This run uses the IHP SG13G2 PDK with a modified .lib file. The gates' delay, capacitance and power values were changed, so the results differ from those of the original IHP SG13G2. The other PDK files (.lef, .gds, wire RC) are unchanged.

--- config.mk ---
export PLATFORM = ihp-sg13g2
export DESIGN_NAME = minibyte_bus_arbiter
export DESIGN_NICKNAME = d
export VERILOG_FILES = /design/src/rtl/minibyte_bus_arbiter.sv
export SDC_FILE = /design/constraint.sdc
export NUM_CORES = 1
export LEC_CHECK = 0
export BUFFER_PORTS_ARGS = -buffer_cell sg13g2_buf_2
export CORE_MARGIN = 20
export CORE_UTILIZATION = 30
export DETAILED_ROUTE_END_ITERATION = 6
export LIB_FILES = /design/modified/sg13g2_stdcell_typ_1p20V_25C.lib
export PLACE_DENSITY = 0.59
export SYNTH_ARGS = -nofsm -noshare
export SYNTH_HDL_FRONTEND = slang
export SYNTH_SLANG_ARGS = --single-unit
--- constraint.sdc ---
create_clock -name clk -period 0.95 [get_ports clk]
set_clock_uncertainty 0.15 [all_clocks]
set_input_delay 0.19 -clock clk [delete_from_list [all_inputs] [get_ports clk]]
set_output_delay 0.19 -clock clk [all_outputs]
set_load 0.005 [all_outputs]
--- src/rtl/minibyte_bus_arbiter.sv ---
// Two-master arbiter for the shared 8-bit Minibyte memory/IO bus with programmable wait states.
// Define MINIBYTE_ARB_RR_EN for round-robin tie-breaking; otherwise master 0 has fixed priority.
module minibyte_bus_arbiter #(
  parameter int unsigned ADDR_W      = 8,
  parameter int unsigned DATA_W      = 8,
  parameter int unsigned WAIT_CYCLES = 0
) (
  input  logic              clk,
  input  logic              rst_n,
  input  logic              m0_req,
  input  logic [ADDR_W-1:0] m0_addr,
  input  logic [DATA_W-1:0] m0_wdata,
  input  logic              m0_we,
  output logic              m0_ack,
  output logic [DATA_W-1:0] m0_rdata,
  input  logic              m1_req,
  input  logic [ADDR_W-1:0] m1_addr,
  input  logic [DATA_W-1:0] m1_wdata,
  input  logic              m1_we,
  output logic              m1_ack,
  output logic [DATA_W-1:0] m1_rdata,
  output logic [ADDR_W-1:0] bus_addr,
  output logic [DATA_W-1:0] bus_wdata,
  output logic              bus_we,
  input  logic [DATA_W-1:0] bus_rdata,
  output logic              busy,
  output logic              owner
);

  // Wait count is a 4-bit counter; WAIT_CYCLES above 15 is not supported.
  localparam logic [3:0] WaitInit = 4'(WAIT_CYCLES);

  typedef enum logic [1:0] {StIdle, StAccess, StAck} state_e;

  state_e            state_q, state_d;
  logic [3:0]        cnt_q, cnt_d;
  logic              owner_q, owner_d;
  logic              we_q, we_d;
  logic [ADDR_W-1:0] addr_q, addr_d;
  logic [DATA_W-1:0] wdata_q, wdata_d;
  logic [DATA_W-1:0] rdata0_q, rdata0_d;
  logic [DATA_W-1:0] rdata1_q, rdata1_d;
  logic              any_req;
  logic              win;

  assign any_req = m0_req | m1_req;

`ifdef MINIBYTE_ARB_RR_EN
  logic ptr_q, ptr_d;

  // On a tie the master that did not win last time is granted.
  assign win = (m0_req & m1_req) ? ~ptr_q : ~m0_req;

  always_comb begin
    ptr_d = ptr_q;
    if (state_q == StIdle && any_req) ptr_d = win;
  end

  always_ff @(posedge clk or negedge rst_n) begin
    if (!rst_n) ptr_q <= 1'b1;
    else        ptr_q <= ptr_d;
  end
`else
  assign win = ~m0_req;
`endif

  always_comb begin
    state_d  = state_q;
    cnt_d    = cnt_q;
    owner_d  = owner_q;
    we_d     = we_q;
    addr_d   = addr_q;
    wdata_d  = wdata_q;
    rdata0_d = rdata0_q;
    rdata1_d = rdata1_q;
    unique case (state_q)
      StIdle: begin
        if (any_req) begin
          owner_d = win;
          addr_d  = win ? m1_addr  : m0_addr;
          wdata_d = win ? m1_wdata : m0_wdata;
          we_d    = win ? m1_we    : m0_we;
          cnt_d   = WaitInit;
          state_d = StAccess;
        end
      end
      StAccess: begin
        if (cnt_q == 4'd0) begin
          state_d = StAck;
          if (!we_q) begin
            if (owner_q) rdata1_d = bus_rdata;
            else         rdata0_d = bus_rdata;
          end
        end else begin
          cnt_d = cnt_q - 4'd1;
        end
      end
      StAck:   state_d = StIdle;
      default: state_d = StIdle;
    endcase
  end

  always_ff @(posedge clk or negedge rst_n) begin
    if (!rst_n) begin
      state_q  <= StIdle;
      cnt_q    <= 4'd0;
      owner_q  <= 1'b0;
      we_q     <= 1'b0;
      addr_q   <= '0;
      wdata_q  <= '0;
      rdata0_q <= '0;
      rdata1_q <= '0;
    end else begin
      state_q  <= state_d;
      cnt_q    <= cnt_d;
      owner_q  <= owner_d;
      we_q     <= we_d;
      addr_q   <= addr_d;
      wdata_q  <= wdata_d;
      rdata0_q <= rdata0_d;
      rdata1_q <= rdata1_d;
    end
  end

  // Strobe is decoded from state so reset drops it without waiting for a clock edge.
  assign bus_we    = (state_q == StAccess) & we_q;
  assign busy      = (state_q != StIdle);
  assign m0_ack    = (state_q == StAck) & ~owner_q;
  assign m1_ack    = (state_q == StAck) &  owner_q;
  assign bus_addr  = addr_q;
  assign bus_wdata = wdata_q;
  assign owner     = owner_q;
  assign m0_rdata  = rdata0_q;
  assign m1_rdata  = rdata1_q;

endmodule

--- ihp-sg13g2_excerpts/config.mk ---
# Some lines of ihp-sg13g2/config.mk
# The design's config.mk overrides what is set with ?=.
export DONT_USE_CELLS += \
sg13g2_lgcp_1 \
sg13g2_sighold \
sg13g2_slgcp_1 \
sg13g2_dfrbp_2
export MIN_ROUTING_LAYER    ?= Metal2
export MAX_ROUTING_LAYER    ?= Metal5
--- ihp-sg13g2_excerpts/tech.lef ---
# Some lines of ihp-sg13g2/lef/sg13g2_tech.lef
LAYER Metal2
  TYPE ROUTING ;
  DIRECTION VERTICAL ;
  PITCH 0.48 ;
  WIDTH 0.20 ;
END Metal2
LAYER Metal3
  TYPE ROUTING ;
  DIRECTION HORIZONTAL ;
  PITCH 0.42 ;
  WIDTH 0.20 ;
END Metal3
LAYER Metal4
  TYPE ROUTING ;
  DIRECTION VERTICAL ;
  PITCH 0.48 ;
  WIDTH 0.20 ;
END Metal4
LAYER Metal5
  TYPE ROUTING ;
  DIRECTION HORIZONTAL ;
  PITCH 0.42 ;
  WIDTH 0.20 ;
END Metal5
# Some lines of ihp-sg13g2/lef/sg13g2_stdcell.lef
SITE CoreSite
  CLASS CORE ;
  SIZE 0.48 BY 3.78 ;
END CoreSite
--- ihp-sg13g2_excerpts/setRC.tcl ---
# Some lines of ihp-sg13g2/setRC.tcl
# Resistance in kohm and capacitance in pF, per um of wire. Final timing uses extracted values instead.
set_layer_rc -layer Metal2 -resistance 2.53519E-03 -capacitance 1.69121E-04
set_layer_rc -layer Metal3 -resistance 1.54329E-03 -capacitance 1.82832E-04
set_layer_rc -layer Metal4 -resistance 6.31424E-04 -capacitance 1.66454E-04
set_layer_rc -layer Metal5 -resistance 6.84051E-04 -capacitance 8.57431E-05
set_wire_rc -signal -resistance 2.07259E-03 -capacitance 1.73072E-04
set_wire_rc -clock -resistance 2.48603E-03 -capacitance 1.44812E-04
--- ihp-sg13g2_excerpts/modified/cells.lib ---
/* Modified .lib (not the original IHP SG13G2 values) */
/* An excerpt, not the whole library; the values are the modified ones that the flow read. It holds,
   for a selection of cell families, the type with the most instances after synthesis (run 1). Some
   cells of the worst setup path after layout (run 1) are included. Delay tables are given for some
   arcs of that path, cut to the rows and columns near its slews and loads. Where several tables fit
   an arc's edges, the slowest sets its delay; tables that set no delay on this path are left out.
   The other tables are samples, cut to their first index points. Everything else is left out. */
/* /design/modified/sg13g2_stdcell_typ_1p20V_25C.lib (modified) */
library (sg13g2_stdcell_typ_1p20V_25C) {
  delay_model : table_lookup;
  capacitive_load_unit (1,pf);
  leakage_power_unit : "1pW";
  time_unit : "1ns";
  voltage_unit : "1V";
  input_threshold_pct_fall : 50;
  input_threshold_pct_rise : 50;
  nom_voltage : 1.2;
  output_threshold_pct_fall : 50;
  output_threshold_pct_rise : 50;
  slew_lower_threshold_pct_fall : 20;
  slew_lower_threshold_pct_rise : 20;
  slew_upper_threshold_pct_fall : 80;
  slew_upper_threshold_pct_rise : 80;
  power_lut_template (POWER_7x7ds1) {
    variable_1 : input_transition_time;
    variable_2 : total_output_net_capacitance;
  }
  lu_table_template (TIMING_DELAY_7x7ds1) {
    variable_1 : input_net_transition;
    variable_2 : total_output_net_capacitance;
  }
  power_lut_template (passive_POWER_7x1ds1) {
    variable_1 : input_transition_time;
  }
  cell (sg13g2_a21oi_1) {
    area : 9.072;
    cell_leakage_power : 49.2251;
    pin (Y) {
      direction : "output";
      function : "!((A1*A2)+B1)";
      max_capacitance : 0.3;
      timing () {
        related_pin : "B1";
        timing_sense : negative_unate;
        timing_type : combinational;
        when : "(A1 * !A2)";
        cell_rise (TIMING_DELAY_7x7ds1) {
          index_1 ("0.0186, 0.0966, 0.174");
          index_2 ("0.001, 0.0234, 0.039");
          values ( \
            "0.0371715, 0.149421, 0.225506", \
            "0.0600383, 0.17902, 0.255314", \
            "0.0739728, 0.207247, 0.284337" \
          );
        }
      }
      internal_power () {
        related_pin : "B1";
        rise_power (POWER_7x7ds1) {
          index_1 ("0.0186, 0.0966, 0.174");
          index_2 ("0.001, 0.0234, 0.039");
          values ( \
            "0.00383632, 0.00460174, 0.00453113", \
            "0.00373463, 0.00417602, 0.00425818", \
            "0.00399807, 0.00404506, 0.00414685" \
          );
        }
      }
    }
    pin (A1) {
      direction : "input";
      capacitance : 0.00247141;
    }
    pin (A2) {
      direction : "input";
      capacitance : 0.00250058;
    }
    pin (B1) {
      direction : "input";
      capacitance : 0.0023602;
    }
  }
  cell (sg13g2_and2_1) {
    area : 9.072;
    cell_leakage_power : 100.455;
    pin (X) {
      direction : "output";
      function : "(A*B)";
      max_capacitance : 0.3;
      timing () {
        related_pin : "A";
        timing_sense : positive_unate;
        timing_type : combinational;
        cell_rise (TIMING_DELAY_7x7ds1) {
          index_1 ("0.0186, 0.0966, 0.174");
          index_2 ("0.001, 0.0234");
          values ( \
            "0.0643086, 0.13103", \
            "0.0955326, 0.163198", \
            "0.116023, 0.184489" \
          );
        }
      }
    }
    pin (A) {
      direction : "input";
      capacitance : 0.00216118;
    }
    pin (B) {
      direction : "input";
      capacitance : 0.0021557;
    }
  }
  cell (sg13g2_buf_1) {
    area : 7.2576;
    cell_leakage_power : 80.5314;
    pin (X) {
      direction : "output";
      function : "A";
      max_capacitance : 0.3;
      timing () {
        related_pin : "A";
        timing_sense : positive_unate;
        timing_type : combinational;
        cell_rise (TIMING_DELAY_7x7ds1) {
          index_1 ("0.0186, 0.0966, 0.174");
          index_2 ("0.0234, 0.039");
          values ( \
            "0.08418, 0.11599", \
            "0.108936, 0.140799", \
            "0.124669, 0.15647" \
          );
        }
      }
    }
    pin (A) {
      direction : "input";
      capacitance : 0.00230866;
    }
  }
  cell (sg13g2_dfrbpq_1) {
    area : 48.9888;
    cell_leakage_power : 321.625;
    pin (Q) {
      direction : "output";
      function : "IQ";
      max_capacitance : 0.3;
      timing () {
        related_pin : "CLK";
        timing_sense : non_unate;
        timing_type : rising_edge;
        cell_rise (TIMING_DELAY_7x7ds1) {
          index_1 ("0.0186, 0.0966, 0.174");
          index_2 ("0.001, 0.0234");
          values ( \
            "0.114108, 0.161736", \
            "0.141535, 0.189582", \
            "0.160273, 0.208232" \
          );
        }
      }
    }
    pin (CLK) {
      direction : "input";
      capacitance : 0.00227114;
      internal_power () {
        rise_power (passive_POWER_7x1ds1) {
          index_1 ("0.0186, 0.0966, 0.174");
          values ( \
            "0.0194424, 0.0187625, 0.0188089" \
          );
        }
      }
    }
    pin (D) {
      direction : "input";
      capacitance : 0.00116409;
    }
    pin (RESET_B) {
      direction : "input";
      capacitance : 0.00417106;
    }
    ff (IQ,IQN) {
      clear : "RESET_B'";
      clocked_on : "CLK";
      next_state : "D";
    }
  }
  cell (sg13g2_dlygate4sd3_1) {
    area : 16.3296;
    pin (X) {
      direction : "output";
      function : "A";
      max_capacitance : 0.3;
      timing () {
        related_pin : "A";
        timing_sense : positive_unate;
        timing_type : combinational;
        cell_rise (TIMING_DELAY_7x7ds1) {
          index_1 ("0.0186, 0.0966");
          index_2 ("0.001, 0.0234");
          values ( \
            "0.251887, 0.308757", \
            "0.281538, 0.338436" \
          );
        }
      }
    }
    pin (A) {
      direction : "input";
      capacitance : 0.00153179;
    }
  }
  cell (sg13g2_inv_1) {
    area : 5.4432;
    cell_leakage_power : 56.7029;
    pin (Y) {
      direction : "output";
      function : "!(A)";
      max_capacitance : 0.3;
      timing () {
        related_pin : "A";
        timing_sense : negative_unate;
        timing_type : combinational;
        cell_rise (TIMING_DELAY_7x7ds1) {
          index_1 ("0.0186, 0.0966");
          index_2 ("0.001, 0.0234");
          values ( \
            "0.0141896, 0.0585789", \
            "0.027485, 0.0878915" \
          );
        }
      }
    }
    pin (A) {
      direction : "input";
      capacitance : 0.0025807;
    }
  }
  cell (sg13g2_mux2_1) {
    area : 18.144;
    cell_leakage_power : 216.778;
    pin (X) {
      direction : "output";
      function : "(!S*A0)+(S*A1)";
      max_capacitance : 0.3;
      timing () {
        related_pin : "A0";
        timing_sense : positive_unate;
        timing_type : combinational;
        cell_rise (TIMING_DELAY_7x7ds1) {
          index_1 ("0.0186, 0.0966");
          index_2 ("0.001, 0.0234");
          values ( \
            "0.0583219, 0.110455", \
            "0.0845385, 0.136917" \
          );
        }
      }
      internal_power () {
        related_pin : "S";
        rise_power (POWER_7x7ds1) {
          index_1 ("0.0186, 0.0966, 0.174");
          index_2 ("0.001, 0.0234");
          values ( \
            "0.00962138, 0.0100248", \
            "0.00952456, 0.00990753", \
            "0.00949148, 0.00979941" \
          );
        }
      }
    }
    pin (A0) {
      direction : "input";
      capacitance : 0.00250249;
    }
    pin (A1) {
      direction : "input";
      capacitance : 0.00259615;
    }
    pin (S) {
      direction : "input";
      capacitance : 0.00454528;
    }
  }
  cell (sg13g2_nand3_1) {
    area : 9.072;
    cell_leakage_power : 40.9769;
    pin (Y) {
      direction : "output";
      function : "!(A*B*C)";
      max_capacitance : 0.3;
      timing () {
        related_pin : "A";
        timing_sense : negative_unate;
        timing_type : combinational;
        cell_rise (TIMING_DELAY_7x7ds1) {
          index_1 ("0.0186, 0.0966");
          index_2 ("0.001, 0.0234");
          values ( \
            "0.0187016, 0.0652527", \
            "0.0359848, 0.0966286" \
          );
        }
      }
    }
    pin (A) {
      direction : "input";
      capacitance : 0.00290857;
    }
    pin (B) {
      direction : "input";
      capacitance : 0.00303958;
    }
    pin (C) {
      direction : "input";
      capacitance : 0.00300896;
    }
  }
  cell (sg13g2_nor2_1) {
    area : 7.2576;
    cell_leakage_power : 42.291;
    pin (Y) {
      direction : "output";
      function : "!(A+B)";
      max_capacitance : 0.3;
      timing () {
        related_pin : "B";
        timing_sense : negative_unate;
        timing_type : combinational;
        cell_fall (TIMING_DELAY_7x7ds1) {
          index_1 ("0.0186, 0.0966, 0.174");
          index_2 ("0.001, 0.0234");
          values ( \
            "0.0127244, 0.0427695", \
            "0.025054, 0.069473", \
            "0.0316353, 0.0894111" \
          );
        }
      }
    }
    pin (A) {
      direction : "input";
      capacitance : 0.00291905;
    }
    pin (B) {
      direction : "input";
      capacitance : 0.0028023;
    }
  }
  cell (sg13g2_o21ai_1) {
    area : 9.072;
    cell_leakage_power : 56.988;
    pin (Y) {
      direction : "output";
      function : "!((A1+A2)*B1)";
      max_capacitance : 0.3;
      timing () {
        related_pin : "A1";
        timing_sense : negative_unate;
        timing_type : combinational;
        cell_rise (TIMING_DELAY_7x7ds1) {
          index_1 ("0.0186, 0.0966, 0.174");
          index_2 ("0.001, 0.0234");
          values ( \
            "0.0507995, 0.169957", \
            "0.0724647, 0.194584", \
            "0.0865518, 0.215661" \
          );
        }
      }
    }
    pin (A1) {
      direction : "input";
      capacitance : 0.00330412;
    }
    pin (A2) {
      direction : "input";
      capacitance : 0.00327379;
    }
    pin (B1) {
      direction : "input";
      capacitance : 0.00314544;
    }
  }
  cell (sg13g2_or4_1) {
    area : 14.5152;
    cell_leakage_power : 80.6709;
    pin (X) {
      direction : "output";
      function : "(A+B+C+D)";
      max_capacitance : 0.3;
      timing () {
        related_pin : "A";
        timing_sense : positive_unate;
        timing_type : combinational;
        cell_rise (TIMING_DELAY_7x7ds1) {
          index_1 ("0.0186, 0.0966");
          index_2 ("0.001, 0.0234, 0.039");
          values ( \
            "0.0398545, 0.0809427, 0.107012", \
            "0.0652717, 0.10627, 0.132348" \
          );
        }
      }
    }
    pin (A) {
      direction : "input";
      capacitance : 0.00230319;
    }
    pin (B) {
      direction : "input";
      capacitance : 0.00222246;
    }
    pin (C) {
      direction : "input";
      capacitance : 0.00219331;
    }
    pin (D) {
      direction : "input";
      capacitance : 0.00212024;
    }
  }
}
# results with the modified .lib
## After elaboration in Yosys (flattened, before gate mapping)

Cells that the tools add are included.

- Logic and storage cells: 39
- Bits of input ports: 46
- Output and inout port bits: 37
- Register bits after elaboration: 40

- Bitwise logic cells: 7
- $add $sub $neg: 1
- Reduce and logical (&&, ||, !) cells: 9
- Eq/ne operators: 5
- Mux-type cells: 9

Operators with widths:

| kind | count |
|---|---|
| $mux W8 | 2 |
| $mux W4 | 2 |
| $pmux W4 S2 | 1 |
| $reduce_and A4 Y1 | 2 |
| $ne A2 B2 Y1 const B | 3 |
| $logic_not A4 Y1 | 1 |
| $mux W2 | 2 |
| $pmux W2 S2 | 1 |
| $reduce_and A2 Y1 | 2 |
| $reduce_bool A2 Y1 | 2 |
| $sub A4 B1 Y4 const B | 1 |
| $and A1 B1 Y1 | 3 |
| $not A1 Y1 | 3 |
| $reduce_and A3 Y1 | 1 |
| $eq A2 B1 Y1 const B | 1 |
| $eq A2 B2 Y1 const B | 1 |
| $logic_not A2 Y1 | 1 |
| $mux W1 | 1 |
| $or A1 B1 Y1 | 1 |

## Depth between registers and ports, before layout

Gate-level depths: netlist (run 1).

- Depth in word-level cells: 3
- Gate-level depth with buffers: 6

## Worst setup path before layout (run 1)

Ideal clock, no wire load.

- Path type: input -> register
- Start: in m0_req
- End: reg cnt_q[0]
- Stages on the path: 6
- Slack: 0.173 ns
- Data arrival time: 0.541 ns
- Cell sequence: buf_1 > nor2_1 > nor2b_1 > buf_2 > nor2_1 > a21o_1

- Word-level cells in the longest chain between the ends: 3

Ends and longest elaborated chain:

| item | line | RTL |
|---|---|---|
| from (decl) | 10 | `input logic m0_req,` |
| $or A1 B1 Y1 | 46 | `assign any_req = m0_req \| m1_req;` |
| $ne A2 B2 Y1 (no source line) | n/a |  |
| $reduce_and A3 Y1 (no source line) | n/a |  |
| to (signal assigned) | 115 | `cnt_q <= cnt_d;` |
| to (decl) | 36 | `logic [3:0] cnt_q, cnt_d;` |

Every way passes these cells.
A chain may end at the register's enable or synchronous reset.

## Worst setup path in the final report (run 1)

- Start: in m1_req
- End: reg wdata_q[4], in the netlist bus_wdata[4]

- Word-level cells in the longest chain between the ends: 2

Ends and longest elaborated chain:

| item | line | RTL |
|---|---|---|
| from (decl) | 16 | `input logic m1_req,` |
| $or A1 B1 Y1 | 46 |  |
| $reduce_and A2 Y1 (no source line) | n/a |  |
| to (signal assigned) | 119 | `wdata_q <= wdata_d;` |
| to (decl) | 40 | `logic [DATA_W-1:0] wdata_q, wdata_d;` |

Every way passes these cells.

## Cells and area after synthesis (run 1), for the excerpt's cell types

Cells by type:

| cell | count | area of all instances (um^2) |
|---|---|---|
| dfrbpq_1 | 40 | 1959.6 |
| a21oi_1 | 35 | 317.5 |
| nor2_1 | 21 | 152.4 |
| mux2_1 | 16 | 290.3 |
| buf_1 | 6 | 43.5 |
| nand3_1 | 3 | 27.2 |
| inv_1 | 3 | 16.3 |
| and2_1 | 2 | 18.1 |
| o21ai_1 | 2 | 18.1 |
| or4_1 | 1 | 14.5 |
| types not in the excerpt (12) | 38 | 373.7 |
| all cells | 167 | 3231.4 |

## Slew, load and delay along the final worst setup path (run 1)

With extracted wires. A load is pins plus wire; the timer also models wire resistance, so a delay can differ from the table's value at that load.

- Path type: input -> register
- Arrival at the input port: 0.1900 ns

Arcs:

| cell | timing arc | edge in and out | input wire delay (ns) | slew at the input (ns) | fanout | load (pF) | cell delay (ns) |
|---|---|---|---|---|---|---|---|
| dlygate4sd3_1 | A to X | rise to rise | 0.0000 | 0.0000 | 1 | 0.0036 | 0.2515 |
| buf_2 | A to X | rise to rise | 0.0000 | 0.0268 | 2 | 0.0075 | 0.0511 |
| nor2_1 | B to Y | rise to fall | 0.0001 | 0.0198 | 1 | 0.0032 | 0.0158 |
| nor2b_1 | A to Y | fall to rise | 0.0000 | 0.0147 | 2 | 0.0129 | 0.0605 |
| buf_8 | A to X | rise to rise | 0.0001 | 0.0700 | 8 | 0.0325 | 0.0679 |
| buf_1 | A to X | rise to rise | 0.0009 | 0.0226 | 8 | 0.0276 | 0.0938 |
| nor2_1 | B to Y | rise to fall | 0.0004 | 0.0864 | 1 | 0.0028 | 0.0268 |
| a21oi_1 | B1 to Y | fall to rise | 0.0000 | 0.0169 | 1 | 0.0028 | 0.0459 |

- Data arrival time: 0.8049 ns
- Required time: 0.8724 ns
- Slack: 0.0675 ns

# results with the modified .lib
==> results of run 1 <==
-- final cells by class --
cell class	count	area (um^2)	share of cell area, %
Sequential cell	40	1960	45.9
Multi-Input combinational cell	116	1190	28.0
Timing Repair Buffer	107	969	22.7
Clock buffer	9	131	3.06
Inverter	3	16.3	0.382
-- sequential cells by signal, indices dropped and copies added (netlist names) --
register,cells
bus_wdata,8
m1_rdata,8
cnt_q,4
owner,1
bus_addr,8
m0_rdata,8
state_q,2
we_q,1
-- power by group through the flow --
| stage | sequential (mW) | clock [mW] | combinational [mW] |
|---|---|---|---|
| global route | 6.25 | 1.03 | 2.42 |
| finish | 6.18 | 0.946 | 2.22 |
| global placement | 6.21 | 0 | 2.25 |
| floorplan | 6.17 | 0 | 0.957 |
| CTS | 6.19 | 0.977 | 2.28 |
| detailed placement | 6.22 | 0 | 2.27 |
-- cell usage after synthesis (2+ instances only) --
library cell,instances,area [um^2]
o21ai_1,2,18.1
nand3_1,3,27.2
dfrbpq_1,40,1960
nor2b_1,19,172
nor3_1,6,54.4
buf_2,2,18.1
nand2_2,2,21.8
a21oi_1,35,318
mux2_1,16,290
and2_1,2,18.1
inv_1,3,16.3
nor2_1,21,152
a21o_1,2,25.4
buf_1,6,43.5
-- stage by stage --
step,area (um^2),utilization (%),total power [mW],setup WS (ns)
4_1_cts,4270,42.1,9.45,0.0622
6_report,4270,42.1,9.34,0.0675
3_5_place_dp,4120,40.6,8.49,0.101
5_1_grt,4270,42.1,9.71,0.0120
3_3_place_gp,4120,40.6,8.46,0.115
2_1_floorplan,3230,-,7.13,0.173
-- what timing repair did --
action	in CTS	in global routing
endpoints found under the hold margin	1	0
setup endpoints to repair	0	0
hold buffers	1	0
-- metal layers --
metal,share of wire [%],track usage (%),wire [um],vias up
Metal5,0,0,0,-
Metal4,0.31,0,22,0
Metal3,48,8.49,3440,4
Metal2,52,11.7,3730,650
Metal1,-,-,-,823
-- final timing paths --
| path | startpoint | cells past startpoint | slack, ns | end |
|---|---|---|---|---|
| min in group asynchronous | rst_n | 1 | 0.04 | m1_rdata[7] |
| min | m0_req | 2 | 0.02 | owner |
| min reg2reg | bus_wdata[2] | 2 | 0.05 | bus_wdata[2] |
| max reg2reg | cnt_q[0] | 4 | 0.10 | m0_rdata[1] |
| max | m1_req | 8 | 0.07 | bus_wdata[4] |
| max in group asynchronous | rst_n | 3 | 0.40 | bus_wdata[2] |
-- cell families (layout without fill, tap and decap cells) --
logic type | after synthesis | count (layout) | synth area share, %
AND/OR/NAND/NOR | 60 | 60 | 16.5
AO/OA/AOI/OAI | 40 | 40 | 11.5
multiplexers | 16 | 16 | 8.98
buffers and inverters | 11 | 119 | 2.41
flip-flops | 40 | 40 | 60.6
-- cells in the final DEF, fill, tap and decap left out, drive strengths merged, types with 3 or more instances in the layout --
cell type,synthesis,final
buf,8,115
nand2,3,3
nand3,3,3
nor3,7,7
nor2b,19,19
dfrbpq,40,40
nor2,21,21
mux2,16,16
a21oi,35,35
inv,3,3
-- critical path, cell delays in order --
cell           delay [ns]
dlygate4sd3_1        0.25
buf_2                0.05
nor2_1               0.02
nor2b_1              0.06
buf_8                0.07
buf_1                0.09
nor2_1               0.03
a21oi_1              0.05
==> results.tsv, run 1 <==
metric	value	unit
Inserted Clock Buffers	9	
routed vias/inst	5.37	
crit end category	register	
clock root cell	buf_4	
pins over their fanout limit	0	
syn avg cell area	19.3	um^2
MaxCap Viol Count	0	
Layout Cells excl Fill	275	
core box area	10100	um^2
Port Buffers	82	
setup TNS	0	ns
TritonCTS clock tree	built	
Starting Density	31.9	%
Hold Crit Class	primary input to register	
RSZ-0062 raised after global routing	false	
# Post-CTS Setup Buffers	0	
Yosys warnings	1	
Mapped Nets	213	
die area	20700	um^2
Gate power share	23.8	%
hold_ws	0.0164	ns
Cell Area, Synth	3230	um^2
DR pass1 iterations	2	
Peak VDD IR	16700	uV
placed insts	265	
post-detail-place hpwl	5910	um
vias in the first global route	1593	
layout cell share with drive strength beyond 1	36.7	%
WL final	7200	um
row count	26	
# DRC	0	
synthesis-to-layout area growth	32.1	%
Fin. Hold Viols	0	
Die Height	144	um
Synth cell types	22	
crit path kind	primary input to register	
Reg clk slew, reported paths	0.03	ns
sw frac	14.2	%
Primary FF master, synth	dfrbpq_1	
grt ovf	0	
worst relative slew slack	94.4	%
Clk Latency, worst-skew pair	0.16	ns
NumNets Final	323	
post-synthesis sequential area ratio	60.6	%
Synth Register Bits	40	
fmax	1130	MHz
crit share post-route	92.9	%
Max FO, Critical Path	8	
Die W	144	um
Sink Count	40	
Data required, critical path	0.87	ns
post_cts resized	0	
Iter 0 DRT Violations	30	
Final Max Tran Viols	0	
fin crit period	0.882	ns
fillers	637	
Flop pwr share	66.1	%
H-tree level count	3	
initial antenna violation count	0	
CP arrival	0.80	ns
Final setup viols	0	
Pint	8.02	mW
Slew @ Worst Pin	0.142	ns
Clock Power Share	10.1	%
ANT nets after route	0	
largest net degree at the start of global routing	9	
sw power	1.32	mW
Final Wtd Congestion	0.529	
# IOs	83	
via count	1477	
PwrDens	2190	nW/um^2
run status	finished clean	
CP Launch Type	primary input	
ANT cells	0	
global-route wire length before repair	10700	um
Total Routing Usage GR	4.95	%
Tapcells	0	
Leakage Power	202	nW
Max clock buf depth	2	
Synth Instances	167	
average wire per cell in the routed design	26.2	um
No activity file was read; power rests on OpenSTA's default activity.
==> run 2, diff against run 1 <==
==> constraint.sdc (replaced) <==
create_clock -name clk -period 0.95 [get_ports clk]
set_clock_uncertainty 0.15 [all_clocks]
set_input_delay 0.0475 -clock clk [delete_from_list [all_inputs] [get_ports clk]]
set_output_delay 0.0475 -clock clk [all_outputs]
set_load 0.005 [all_outputs]
# results with the modified .lib
==> run 2 against run 1 <==
Compared with the run above: count of clock-buffer cells in the layout unchanged; total power up 2.6%; design area up 16%; largest cell class unchanged; largest power group unchanged.
==> results.tsv, run 2 (synthesis results as in run 1) <==
metric	value	unit	change
Die Height	144	um	unchanged
Fin. Hold Viols	0		unchanged
fin crit period	0.866	ns	-0.0163 ns
post_cts resized	0		unchanged
routed vias/inst	5.13		-4.5%
Max clock buf depth	2		unchanged
commonest cells after routing, fill and taps aside	86 x buf_2, 45 x dlygate4sd3_1, 40 x dfrbpq_1, 35 x a21oi_1, 21 x nor2_1		
initial antenna violation count	0		unchanged
average wire per cell in the routed design	24.0	um	-8.2%
Peak VDD IR	22000	uV	+32%
Max FO, Critical Path	1		-7
Hold Buf Count CTS	45		+44
RSZ-0062 raised after global routing	false		
crit path kind	primary input to register		
Inserted Clock Buffers	9		unchanged
hold_ws	0.0448	ns	+0.0284 ns
# Post-CTS Setup Buffers	0		unchanged
TritonCTS clock tree	built		
Slew @ Worst Pin	0.137	ns	-0.00493 ns
MaxCap Viol Count	0		unchanged
CP delay by family, top	buffers and inverters		
CP Launch Type	primary input		
Die W	144	um	unchanged
ANT nets after route	0		unchanged
# DRC	0		unchanged
die area	20700	um^2	unchanged
H-tree level count	3		unchanged
Total Routing Usage GR	5.22	%	+0.27 points
post-detail-place hpwl	5750	um	-2.6%
Clk Latency, worst-skew pair	0.16	ns	about the same
run status	finished clean		
ANT cells	0		unchanged
overall power	9.58	mW	+2.6%
Port Buffers	82		unchanged
Tapcells	0		unchanged
Final Wtd Congestion	0.539		+2.0%
pre-CTS setup slack	0.109	ns	+0.00759 ns
worst relative slew slack	94.5	%	+0.20 points
slowest cell on the critical path	dlygate4sd3_1		
core box area	10100	um^2	unchanged
critical-path cell list	dlygate4sd3_1, buf_2, a21oi_1, dlygate4sd3_1, a21oi_1		
Iter 0 DRT Violations	55		+83%
vias in the first global route	1781		+12%
Data required, critical path	0.87	ns	about the same
DR pass1 iterations	4		+2
crit end category	register		
CP arrival	0.78	ns	-0.02 ns
NumNets Final	366		+13%
Reg clk slew, reported paths	0.03	ns	about the same
Final Max Tran Viols	0		unchanged
WL final	7640	um	+6.2%
layout cell share with drive strength beyond 1	31.8	%	-5.0 points
Leakage Power	192	nW	-4.7%
largest net degree at the start of global routing	9		unchanged
grt ovf	0		unchanged
crit share post-route	91.2	%	-1.7 points
PwrDens	1930	nW/um^2	-12%
synthesis-to-layout area growth	53.8	%	
Hold Crit Class	primary input to register		
slowest stage delay, CP	0.29	ns	+0.04 ns
row count	26		unchanged
setup TNS	0	ns	unchanged
fmax	1150	MHz	+1.9%
# IOs	83		unchanged
pins over their fanout limit	0		unchanged
via count	1631		+10%
WP buf/inv	3		-1
Sink Count	40		unchanged
global-route wire length before repair	11500	um	+7.9%
Starting Density	31.9	%	unchanged
Final setup viols	0		unchanged
clock root cell	buf_4		
PnR worst setup slack	0.0838	ns	+0.0163 ns
commonest non-fill, non-tap cell in the layout	buf_2		
run 2: cell types whose count changed in the layout (fill, tap and decap cells not counted):
| cell | previous run | this run |
|---|---|---|
| buf_2 | 84 | 86 |
| dlygate4sd3_1 | 1 | 45 |
| buf_1 | 19 | 18 |
| buf_4 | 11 | 9 |
run 2: report_power, final:
group	internal (mW)	switching, mW
logic	1.75	0.736
clock network	0.614	0.321
registers	5.90	0.266
run 2: final cells by class:
class / count / area (um^2)
flip-flops and latches: 40 / 1960
inverters: 3 / 16.3
fillers: 585 / 5170
repair buffers: 150 / 1670
clock buffers: 9 / 131
multi-input cells: 116 / 1190
run 2: path summary, 6_finish.rpt:
path / from / endpoint / slack [ns] / cells after the start
min in group asynchronous: rst_n / bus_addr[2] / 0.17 / 2
hold / removal: m0_req / state_q[0] / 0.04 / 5
max in group asynchronous: rst_n / bus_wdata[7] / 0.25 / 4
hold reg to reg: bus_addr[1] / bus_addr[1] / 0.05 / 2
setup reg to reg: state_q[0] / owner / 0.11 / 4
setup / recovery: m0_we / we_q / 0.08 / 5
run 2: tightest hold or removal path, cell delays in order:
cell and delay (ns):
buf_2 0.06, nor2_1 0.04, nor2b_1 0.03, buf_2 0.07, a21o_1 0.07
run 2: layer usage:
| layer | routed length, um | vias up | GRT usage [%] |
|---|---|---|---|
| Metal3 | 3290 | 15 | 8.05 |
| Metal4 | 114 | 0 | 0 |
| Metal1 | - | 908 | - |
| Metal5 | 0 | - | 0 |
| Metal2 | 4230 | 708 | 13.5 |
run 2: metrics by stage:
step	cell area, um^2	std cells	util (%)
6_report	4970	318	49.0
5_1_grt	4970	318	49.0
4_1_cts	4970	318	49.0
3_5_place_dp	4100	264	40.5
3_3_place_gp	4100	264	40.5
2_1_floorplan	3230	167	-
